===== src/rtl/alu_control_unit_if.sv =====
// alu_control_unit_if: decode request/response bundle between the ID stage
// and the ALU-control decoder.
//   opcode    : 5-bit instruction major opcode   (master -> slave)
//   funct     : 5-bit instruction function field (master -> slave)
//   operation : 5-bit registered ALU op code     (slave -> master)
//   illegal   : registered undefined-encoding flag (slave -> master)
interface alu_control_unit_if;
  logic [4:0] opcode;
  logic [4:0] funct;
  logic [4:0] operation;
  logic       illegal;

  modport master (output opcode, funct, input  operation, illegal);
  modport slave  (input  opcode, funct, output operation, illegal);
endinterface


===== src/rtl/alu_control_unit.sv =====
// alu_control_unit: registered ALU-operation decoder at the ID/EX boundary.
// Decodes {opcode, funct} into a 5-bit ALU operation plus an illegal flag;
// both outputs come straight from flops, one cycle after sampling.
//   clk : rising-edge clock
//   rst : asynchronous active-high reset (operation=0, illegal=0)
//   bus : slave side of alu_control_unit_if (opcode/funct in,
//         operation/illegal out)
module alu_control_unit (
  input  logic                clk,
  input  logic                rst,
  alu_control_unit_if.slave   bus
);

  typedef enum logic [4:0] {
    OPC_NOP = 5'd0, OPC_ART = 5'd1, OPC_LOG = 5'd2, OPC_CRY = 5'd3,
    OPC_IMM = 5'd4, OPC_LD  = 5'd5, OPC_ST  = 5'd6
  } opc_e;

  typedef enum logic [4:0] {
    OP_NOP = 5'd0,  OP_ADD = 5'd1,  OP_SUB = 5'd2,  OP_MUL = 5'd3,
    OP_DIV = 5'd4,  OP_INC = 5'd5,  OP_DEC = 5'd6,  OP_AND = 5'd7,
    OP_OR  = 5'd8,  OP_XOR = 5'd9,  OP_NOT = 5'd10, OP_SHL = 5'd11,
    OP_SHR = 5'd12, OP_ADC = 5'd13, OP_SBB = 5'd14, OP_ROL = 5'd15,
    OP_ROR = 5'd16, OP_PASSB = 5'd17
  } op_e;

  op_e  op_d;
  logic ill_d;

  // Out-of-range funct for a funct-decoded opcode falls through to the
  // default arm of the inner case, giving NOP + illegal.
  always_comb begin
    op_d  = OP_NOP;
    ill_d = 1'b0;
    case (bus.opcode)
      OPC_NOP: ;
      OPC_ART:
        case (bus.funct)
          5'd0: op_d = OP_ADD;
          5'd1: op_d = OP_SUB;
          5'd2: op_d = OP_MUL;
          5'd3: op_d = OP_DIV;
          5'd4: op_d = OP_INC;
          5'd5: op_d = OP_DEC;
          default: ill_d = 1'b1;
        endcase
      OPC_LOG:
        case (bus.funct)
          5'd0: op_d = OP_AND;
          5'd1: op_d = OP_OR;
          5'd2: op_d = OP_XOR;
          5'd3: op_d = OP_NOT;
          5'd4: op_d = OP_SHL;
          5'd5: op_d = OP_SHR;
          default: ill_d = 1'b1;
        endcase
      OPC_CRY:
        case (bus.funct)
          5'd0: op_d = OP_ADC;
          5'd1: op_d = OP_SBB;
          5'd2: op_d = OP_ROL;
          5'd3: op_d = OP_ROR;
          default: ill_d = 1'b1;
        endcase
      OPC_IMM:
        case (bus.funct)
          5'd0: op_d = OP_ADD;
          5'd1: op_d = OP_SUB;
          5'd2: op_d = OP_AND;
          5'd3: op_d = OP_OR;
          5'd4: op_d = OP_XOR;
          5'd5: op_d = OP_PASSB;
          default: ill_d = 1'b1;
        endcase
      // Loads/stores only need the base + offset address add.
      OPC_LD, OPC_ST: op_d = OP_ADD;
      default: ill_d = 1'b1;
    endcase
  end

  always_ff @(posedge clk or posedge rst) begin
    if (rst) begin
      bus.operation <= 5'd0;
      bus.illegal   <= 1'b0;
    end else begin
      bus.operation <= op_d;
      bus.illegal   <= ill_d;
    end
  end

endmodule


===== src/flat_wrapper.sv =====
// flat-port wrapper written by rule: the top's interface ports become plain ports
module alu_control_unit_flat 
  (clk, rst, bus_opcode, bus_funct, bus_operation, bus_illegal);
  alu_control_unit_if bus_i ();
  input  logic clk;
  input  logic rst;
  input wire logic [$bits(bus_i.opcode)-1:0] bus_opcode;
  input wire logic [$bits(bus_i.funct)-1:0] bus_funct;
  output wire logic [$bits(bus_i.operation)-1:0] bus_operation;
  output wire logic [$bits(bus_i.illegal)-1:0] bus_illegal;
  assign bus_i.opcode = bus_opcode;
  assign bus_i.funct = bus_funct;
  assign bus_operation = bus_i.operation;
  assign bus_illegal = bus_i.illegal;
  alu_control_unit u_core (.clk(clk), .rst(rst), .bus(bus_i));
endmodule

===== config.mk =====
export PLATFORM = ihp-sg13g2
export DESIGN_NAME = alu_control_unit_flat
export DESIGN_NICKNAME = d
export VERILOG_FILES = /design/src/rtl/alu_control_unit_if.sv /design/src/rtl/alu_control_unit.sv /design/src/flat_wrapper.sv
export SDC_FILE = /design/constraint.sdc
export NUM_CORES = 1
export LEC_CHECK = 0
export ABC_AREA = 1
export BUFFER_PORTS_ARGS = -buffer_cell sg13g2_buf_2
export CAP_MARGIN = 30
export CORE_AREA = 25 25 88 91
export DETAILED_ROUTE_END_ITERATION = 10
export DIE_AREA = 0 0 113 116
export GPL_TIMING_DRIVEN = 0
export HOLD_SLACK_MARGIN = 0.15
export PLACE_DENSITY = 0.46
export RECOVER_POWER = 25
export SLEW_MARGIN = 20
export SYNTH_ARGS = -nofsm -noshare
export SYNTH_HDL_FRONTEND = slang
export SYNTH_SLANG_ARGS = --single-unit

===== constraint.sdc =====
create_clock -name clk -period 0.8 [get_ports clk]
set_input_delay 0.08 -clock clk [delete_from_list [all_inputs] [get_ports clk]]
set_output_delay 0.08 -clock clk [all_outputs]
set_load 0.005 [all_outputs]

# Yosys cells after proc, flatten, opt, wreduce, memory -nomap -nowiden
# Index checks and enable logic that the tools add are counted.
# Widths: inputs -> output; s select.
[totals]
in_bits = 12
output_inout_bits = 6
elab_cells = 28
register_bits = 6
[classes]
n_eq_ne = 11
n_reduce_logical = 7
muxes = 8
[ops]
columns = ["operator", "n"]
rows = [
  ["$pmux 5 s6", 1],
  ["$eq 5x3->1 const B", 5],
  ["$pmux 5 s5", 1],
  ["$pmux 4 s6", 1],
  ["$eq 5x2->1 const B", 4],
  ["$pmux 5 s4", 1],
  ["$pmux 3 s6", 1],
  ["$eq 5x1->1 const B", 2],
  ["$logic_not 5->1", 2],
  ["$reduce_or 3->1", 2],
  ["$reduce_or 6->1", 1],
  ["$reduce_or 4->1", 1],
  ["$pmux 1 s3", 1],
  ["$mux 1", 2],
  ["$reduce_or 2->1", 1],
]

# Longest topological paths before layout
# Gate-level depths: netlist of the first run.
[logic_depth]
word_depth = 4
ltp_mapped = 8
ltp_nobuf = 8

# Worst setup path before layout of the first run
# No wires, ideal clock.
[synth_timing]
path_kind = "in2reg"
from = "in bus_opcode[2]"
to = "reg, netlist name u_core.bus.operation[0]"
setup_ns = 0.117
slack_ns = 0.156
arrival_ns = 0.527
required_time_ns = 0.683
path_buffers = 0
stages = 6
cell_sequence = "nor2b_2 -> nand3_1 -> inv_2 -> nand2_2 -> nor2b_1 -> nand2_2"
[synth_between]
elab_chain_cells = 3
word_cells_on_any_way = 8
classes_between = "eq/ne: 6; mux: 1; reduce/logical: 1"
[synth_rtl]
columns = ["item", "line", "source"]
rows = [
  ["start: declaration", "flat_wrapper.sv:7", "input wire logic [$bits(bus_i.opcode)-1:0] bus_opcode;"],
  ["$eq 5x3->1", "alu_control_unit.sv:35", "case (bus.opcode)"],
  ["$reduce_or 2->1", "--", ""],
  ["$pmux 5 s5 *", "alu_control_unit.sv:35", ""],
  ["via u_core.op_d[0]", "alu_control_unit.sv:27", "op_e op_d;"],
]
# The timed path passes the listed nets; every way through them passes the cells marked *.

# Worst setup path after layout of the first run
[layout_timing]
from = "in bus_opcode[2]"
to = "reg, netlist name u_core.bus.operation[0]"
[layout_between]
elab_chain_cells = 3
word_cells_on_any_way = 8
classes_between = "eq/ne: 6; mux: 1; reduce/logical: 1"
[layout_rtl]
columns = ["item", "line"]
rows = [
  ["$eq 5x3->1", "alu_control_unit.sv:35"],
  ["$reduce_or 2->1", "--"],
  ["$pmux 5 s5 *", "alu_control_unit.sv:35"],
  ["via u_core.op_d[0]", "alu_control_unit.sv:27"],
]
# Marked as above.

==> metrics list, run 1 <==
* Outcome: finished, final reports clean
* Global-route congestion overflow total: 0
* Switching power share of the total: 19.3%
- For this design the static power due to leakage is 182 nW.
* Number of clock sinks: 6
- The via count of the first global-routing pass was 592.
* DR DRC count: 0
- Wires add up to 1.99 mm.
- The max-slew violation count was 0.
- The tree is rooted in a sg13g2_buf_2.
- The number of buffers and inverters on the critical path is 1.
- Counting the buffers created by CTS gives 3.
* Cell count after placement: 102
- From left edge to right edge, the die measures 113 µm.
- Capturing element type of the critical path: register
- The worst hold path begins at bus_funct[0].
- Relative contribution of combinational cells to total power: 15.6%
* Yosys warning count: 1
- Buffers added to address setup during post-CTS repair amount to 0.
- Core box area: 4010 µm²
* Metal4 routed WL: 6 µm
- After clock tree synthesis, the flow added hold-fix buffers numbering 0.
- Relative to the synthesized area, the layout overhead comes to 18.8%.
- After layout, the minimum clock period comes to 687 ps.
* Part of the power in the clock network: 21.3%
- Class of the most critical hold timing path: in -> reg
- Each instance of the synthesized netlist takes up on average 11.4 µm².
- Derived from the worst setup path, the maximum achievable clock frequency is 1460 MHz.
* Top delay family on crit path: simple AND/OR/NAND/NOR gates
- Setup repair after global routing left no endpoint under its margin.
- Average wire per cell in the routed design: 19.0 µm
* Pre-CTS setup slack: -39.6 ps
* Diode count: 0
* Post-synthesis sequential element count: 6
- Fraction of the yosys area taken by sequential cells: 30.4%
- Iteration count of the initial detailed-routing pass: 4
- For this design the ratio of total power to cell area is 569 nW/µm².
- The wire-length estimate of the detail-placed layout is 1.69 mm.
- Cell mode on critical path: sg13g2_nand3_1
- Launching element type of the critical path: input port
- Clock-pin slew was measured on the worst setup and hold paths at 40 ps.
- In the post-route analysis, the smallest setup slack over all paths is 113 ps.
- Transition at the pin with the smallest max-transition slack: 258 ps
- Routed length on Metal3: 933 µm
- Net Switching: 126 µW
- Cell area after placement: 1120 µm²
* Max Fanout on Critical Path: 5
* Final count of hold timing violations: 0
- Number of tap cells inserted: 0
- Input and output buffers added on the ports amount to 17.
- In this design, the stage delay of the slowest critical-path cell is 230 ps.
* Number of setup violations in the final report: 0
- The internal power of the cells totals 527 µW.
* Number of different library cells in the post-synthesis netlist: 20
- Power after layout: 653 µW
* Final weighted congestion in routability-driven placement: 0.484
* Post-synthesis net count: 97
* Critical path start-end classification: in -> reg
- Hold timing on the final database bottoms out at a slack of 199 ps.
- The detailed router finished its first iteration with 61 violations.
* TritonCTS clock tree: done
- The floorplan step set the die height to 116 µm.
- In the final routing, the length of wire on Metal2 measures 1.05 mm.
- Slowest CP cell: sg13g2_nand3_1
- In the final layout, flip-flops and latches occupy 294 µm².
- The count of nets left with antenna violations once routing finished came out at 0.
- Gate count of the mapped netlist: 85
- The net count of the finished layout is 119.
- Relative contribution of sequential cells to total power: 63.0%
* Number of vias after detailed routing: 552
* Antenna violations before repair: 0
- 18 I/O pins were placed.
* Count of maximum capacitance violations: 0
- The layout has 286 filler cells.
* Top layer used by detailed routing: Metal4
* Std-Cell Rows: 17
- The multi-input combinational cells in the finished layout cover a total of 593 µm².
- Final standard cell area without fillers: 1150 µm²
- Die Area: 13100 µm²
* H-tree lvl count: 1
* Final Instance Count excl. Fillers: 105
* Deepest clock path buffer count: 2
- In this run the cell area of the synthesized design comes to 967 µm².
- Period Utilization, post-route: 85.8%
- The max-fanout violation count came to 0.
- Once the floorplan was initialized, standard cells occupied 24.1% of the core.
- Measured against its own limit, the worst slew margin works out to 89.7%.
- Ratio of routed vias to standard cells: 5.26
- Number of gates given a new drive strength after cts: 0
- Worst Setup SP: bus_opcode[2]
* Maximum ir drop on the vdd rail: 0.918 mV
* Req. time, crit path: 830 ps
* Cell-by-cell listing of the critical path: buf_2, nor2b_2, nand3_1, nand3_1, nand2_1, nand2_2
* Worst EP arrival: 720 ps
* Share of post-route cells with drive strength above 1: 30.5%
- Total routing resource utilization after global routing: 2.29%
- Pin count of the biggest net entering global routing: 8
- The first global-routing pass estimated 3.36 mm of wire.
[placed cells by master, fill, tap and decap left out, types with 2 or more instances in the layout]
cell             count
sg13g2_o21ai_1       4
sg13g2_nand3_1       3
sg13g2_nand3b_1      2
sg13g2_nor2_2        4
sg13g2_nand2_2       4
sg13g2_buf_2        20
sg13g2_dfrbpq_1      6
sg13g2_inv_1        10
sg13g2_nor2_1        9
sg13g2_nand4_1       2
sg13g2_a21oi_1       5
sg13g2_nor2b_1       2
sg13g2_nor3_1        2
sg13g2_nand2_1      25
[state kept, by name (all words and copies together), names as in the netlist]
register	cells
u_core.bus.illegal	1
u_core.bus.operation	5
[metrics by stage]
stage / utilization, % / setup TNS [ps]
2_1_floorplan: - / 0
3_3_place_gp: 28.0 / -159
3_5_place_dp: 28.0 / -141
4_1_cts: 28.6 / 0
5_1_grt: 28.6 / 0
6_report: 28.6 / 0
[worst paths after layout]
path                                      endpoint  cells past startpoint
setup / recovery           u_core.bus.operation[0]                      6
hold / removal             u_core.bus.operation[4]                      3
max in group asynchronous  u_core.bus.operation[0]                      2
min in group asynchronous  u_core.bus.operation[3]                      2
[layer usage]
| metal | up-vias | GRT usage (%) |
|---|---|---|
| Metal5 | - | 0 |
| Metal4 | 0 | 0 |
| Metal3 | 4 | 3.81 |
| Metal2 | 235 | 5.52 |
| Metal1 | 313 | - |
[Yosys cell counts (all sizes together)]
cell | instances | area [µm²]
nand2 | 29 | 225
nor2 | 13 | 109
inv | 12 | 79.8
dfrbpq | 6 | 294
a21oi | 5 | 45.4
o21ai | 4 | 36.3
nand3 | 3 | 27.2
nor2b | 3 | 30.8
nor3 | 3 | 34.5
nand3b | 2 | 25.4
nand4 | 2 | 21.8
nand2b | 1 | 9.07
xnor2 | 1 | 14.5
xor2 | 1 | 14.5
[logic make-up after synthesis]
group / after synthesis / synth area share (%)
buffers and inverters: 12 / 8.26
DFF: 6 / 30.4
and+or+nand+nor: 56 / 49.9
xor gates and xnor gates: 2 / 3.00
AOI/OAI and AO/OA: 9 / 8.44
[area by class of cell]
type / instances / area share (%)
Clock buffer: 3 / 2.37
Inverter: 12 / 6.95
Sequential cell: 6 / 25.6
Multi-Input combinational cell: 67 / 51.7
Timing Repair Buffer: 17 / 13.4
[power groups by stage]
stage	logic, mW	registers [mW]	clock network, mW
2_1_floorplan	0.0537	0.417	0
3_3_place_gp	0.102	0.416	0
3_5_place_dp	0.102	0.416	0
4_1_cts	0.103	0.412	0.141
5_1_grt	0.116	0.411	0.158
6_report	0.102	0.412	0.139
Power figures use the tool's default switching activity.
==> inputs of run 2 (changes only) <==
--- a/config.mk
+++ b/config.mk
@@ -15,6 +15,7 @@
 export HOLD_SLACK_MARGIN = 0.15
 export PLACE_DENSITY = 0.46
 export RECOVER_POWER = 25
+export SETUP_SLACK_MARGIN = 0.15
 export SLEW_MARGIN = 20
 export SYNTH_ARGS = -nofsm -noshare
 export SYNTH_HDL_FRONTEND = slang
==> constraint.sdc (replaced) <==
create_clock -name clk -period 0.8 [get_ports clk]
set_input_delay 0.04 -clock clk [delete_from_list [all_inputs] [get_ports clk]]
set_output_delay 0.04 -clock clk [all_outputs]
set_load 0.005 [all_outputs]
==> run 2 against run 1 <==
Total power increased by 0.85%; critical path type unchanged; final cell count increased by 2.9%; wire length increased by 1.1%; combinational power increased by 6%; worst setup slack improved by 120 ps; utilization increased by 1.3 points; sequential share of layout area decreased by 1.1 points.
==> metrics list, run 2 (synthesis gave the netlist of run 1 again) <==
- Capturing element type of the critical path: register
* Highest Clock Rate: 1780 MHz
- VDD sags by at most 0.886 mV.
- The clock passes through at most 2 buffers.
- The HPWL after detailed placement is 1.69 mm.
* Max-slew violations: 0
* Number of violations reported at the end of detailed-routing iteration 0: 49
* Minimum clock period after layout: 562 ps
- Die height: 116 µm
- In this run the clock root is driven by a sg13g2_buf_2.
- In the detailed route, the total length drawn on Metal4 is 4 µm.
* Global-route congestion overflow total: 0
- The final layout contains 122 nets.
- Number of top-level design ports: 18
- Measured on the finished design, the core utilization comes to 30.0%.
- TritonCTS built the clock tree.
- The via count of the first global-routing pass is 598.
- Critical path start-end classification: in -> reg
- In this run, CTS created clock tree buffers numbering 3.
- After detailed routing, the Metal3 layer carries 932 µm of wire.
- Iteration count of the initial detailed-routing pass: 4
- Compared with the post-synthesis result, the final layout area differs by 24.2%.
- Metal3 track utilization from global routing: 3.84%
* Commonest non-fill, non-tap cells in the layout: 25 x sg13g2_nand2_1, 21 x sg13g2_buf_2, 10 x sg13g2_inv_1
- GRT busiest layer: Metal2
- The max-fanout violation count came to 0.
- Drt total wl: 2.01 mm
- Dividing total power by cell area gives a power density of 549 nW/µm².
- The worst setup path is launched from an input port.
- The die is 113 µm wide.
* Outcome: finished, final reports clean
* Final standard cell area without fillers: 1200 µm²
- Once the floorplan was initialized, standard cells occupied 24.1% of the core.
* Number of vias after detailed routing: 550
- Setup repair after global routing left no endpoint under its margin.
* Max Fanout on Critical Path: 7
- Pin count of the biggest net entering global routing: 8
- The floorplan step defined a die boundary enclosing 13100 µm².
- Number of setup violations in the final report: 0
- Core box area: 4010 µm²
* Req. time, crit path: 830 ps
- The layout has 285 filler cells.
* Wire length on Metal2: 1.08 mm
* Final weighted congestion in routability-driven placement: 0.484
* Class of the most critical hold timing path: in -> reg
- Largest register FFs: 5
* Final count of hold timing violations: 0
- The sequential cells in the finished layout cover a total of 294 µm².
- Worst EP arrival: 590 ps
- CTS saw 6 sinks.
- Post-DRT Antenna Nets: 0
- The placed instances occupy a cell area of 1120 µm².
* Number of tap cells inserted: 0
* Global Route Metal4 Usage: 0%
- Total routing resource utilization after global routing: 2.30%
- For this run, design rule violations remaining after detail routing come to 0.
- H-tree lvl count: 1
- Diode count: 0
- After floorplanning, the core was divided into 17 placement rows.
- Period Utilization, post-route: 70.2%
* Ratio of routed vias to standard cells: 5.09
- Global-route wire length before repair: 3.38 mm
- IO buf count: 17
- Share of post-route cells with drive strength above 1: 34.3%
* Antenna violations before repair: 0
* Worst slew slack as a fraction of its limit: 93.7%
- For the pin with the worst max-slew slack, the measured transition is 159 ps.
- Summed over all cells, the static leakage comes to 180 nW.
- Most frequent standard cell in the layout excluding fill and tap cells: sg13g2_nand2_1
* Average wire per cell in the routed design: 18.6 µm
- Register name with the most flops: u_core.bus.operation
- Top Registers: u_core.bus.operation: 5 flops, u_core.bus.illegal: 1 flops
- In the final layout, the multi-input gates occupy 608 µm².
- Metal2 layer usage reported by global route: 5.52%
* Clock transition at the register clock pins on the worst setup and hold paths after CTS: 40 ps
- Count of maximum capacitance violations: 0
==> run 2: path summary, 6_finish.rpt <==
kind | from | end | slack [ps] | cells past startpoint
max in group asynchronous | rst | u_core.bus.operation[0] | 560 | 2
min in group asynchronous | rst | u_core.bus.operation[3] | 210 | 2
worst max-delay path | bus_opcode[0] | u_core.bus.operation[0] | 240 | 8
worst min-delay path | bus_funct[0] | u_core.bus.operation[0] | 170 | 4
==> run 2: power breakdown <==
group	total [mW]	switching, mW	internal [mW]
sequential	0.412	0.00107	0.411
clock	0.139	0.0658	0.0735
combinational	0.108	0.0612	0.0464
total	0.659	0.128	0.531
==> run 2: final cells by class <==
class                           instances  area share (%)
Multi-Input combinational cell         67            50.6
Sequential cell                         6            24.5
Timing Repair Buffer                   20            16.0
Inverter                               12            6.65
Clock buffer                            3            2.27
==> run 2: metrics by stage <==
stage	hold slack (ps)	power [mW]	setup WS, ps	cells	setup TNS [ps]
4_1_cts	162	0.658	152	106	0
3_3_place_gp	265	0.518	-4.52	102	-4.52
5_1_grt	176	0.692	159	108	0
2_1_floorplan	162	0.470	196	85	0
3_5_place_dp	264	0.518	0.354	102	0
6_report	165	0.659	238	108	0
==> run 2: worst max-delay path: stages <==
cell	delay, ps
sg13g2_buf_2	100
sg13g2_nor2_2	60
sg13g2_nand3_1	100
sg13g2_buf_4	110
sg13g2_inv_2	40
sg13g2_nand2_2	40
sg13g2_nor2b_1	80
sg13g2_nand2_2	30
==> run 2: per-layer routing <==
metal / vias to the layer above / share of wire (%)
Metal1: 321 / -
Metal2: 227 / 53
Metal3: 2 / 46
Metal4: 0 / 0.20
Metal5: - / 0
==> run 2: timing repair <==
| item | CTS | global route |
|---|---|---|
| endpoints found under the hold margin | 1 | 0 |
| setup buffers | 0 | 2 |
| setup endpoints to repair | 0 | 6 |
| resized for setup | 0 | 4 |
| hold buffers | 1 | 0 |
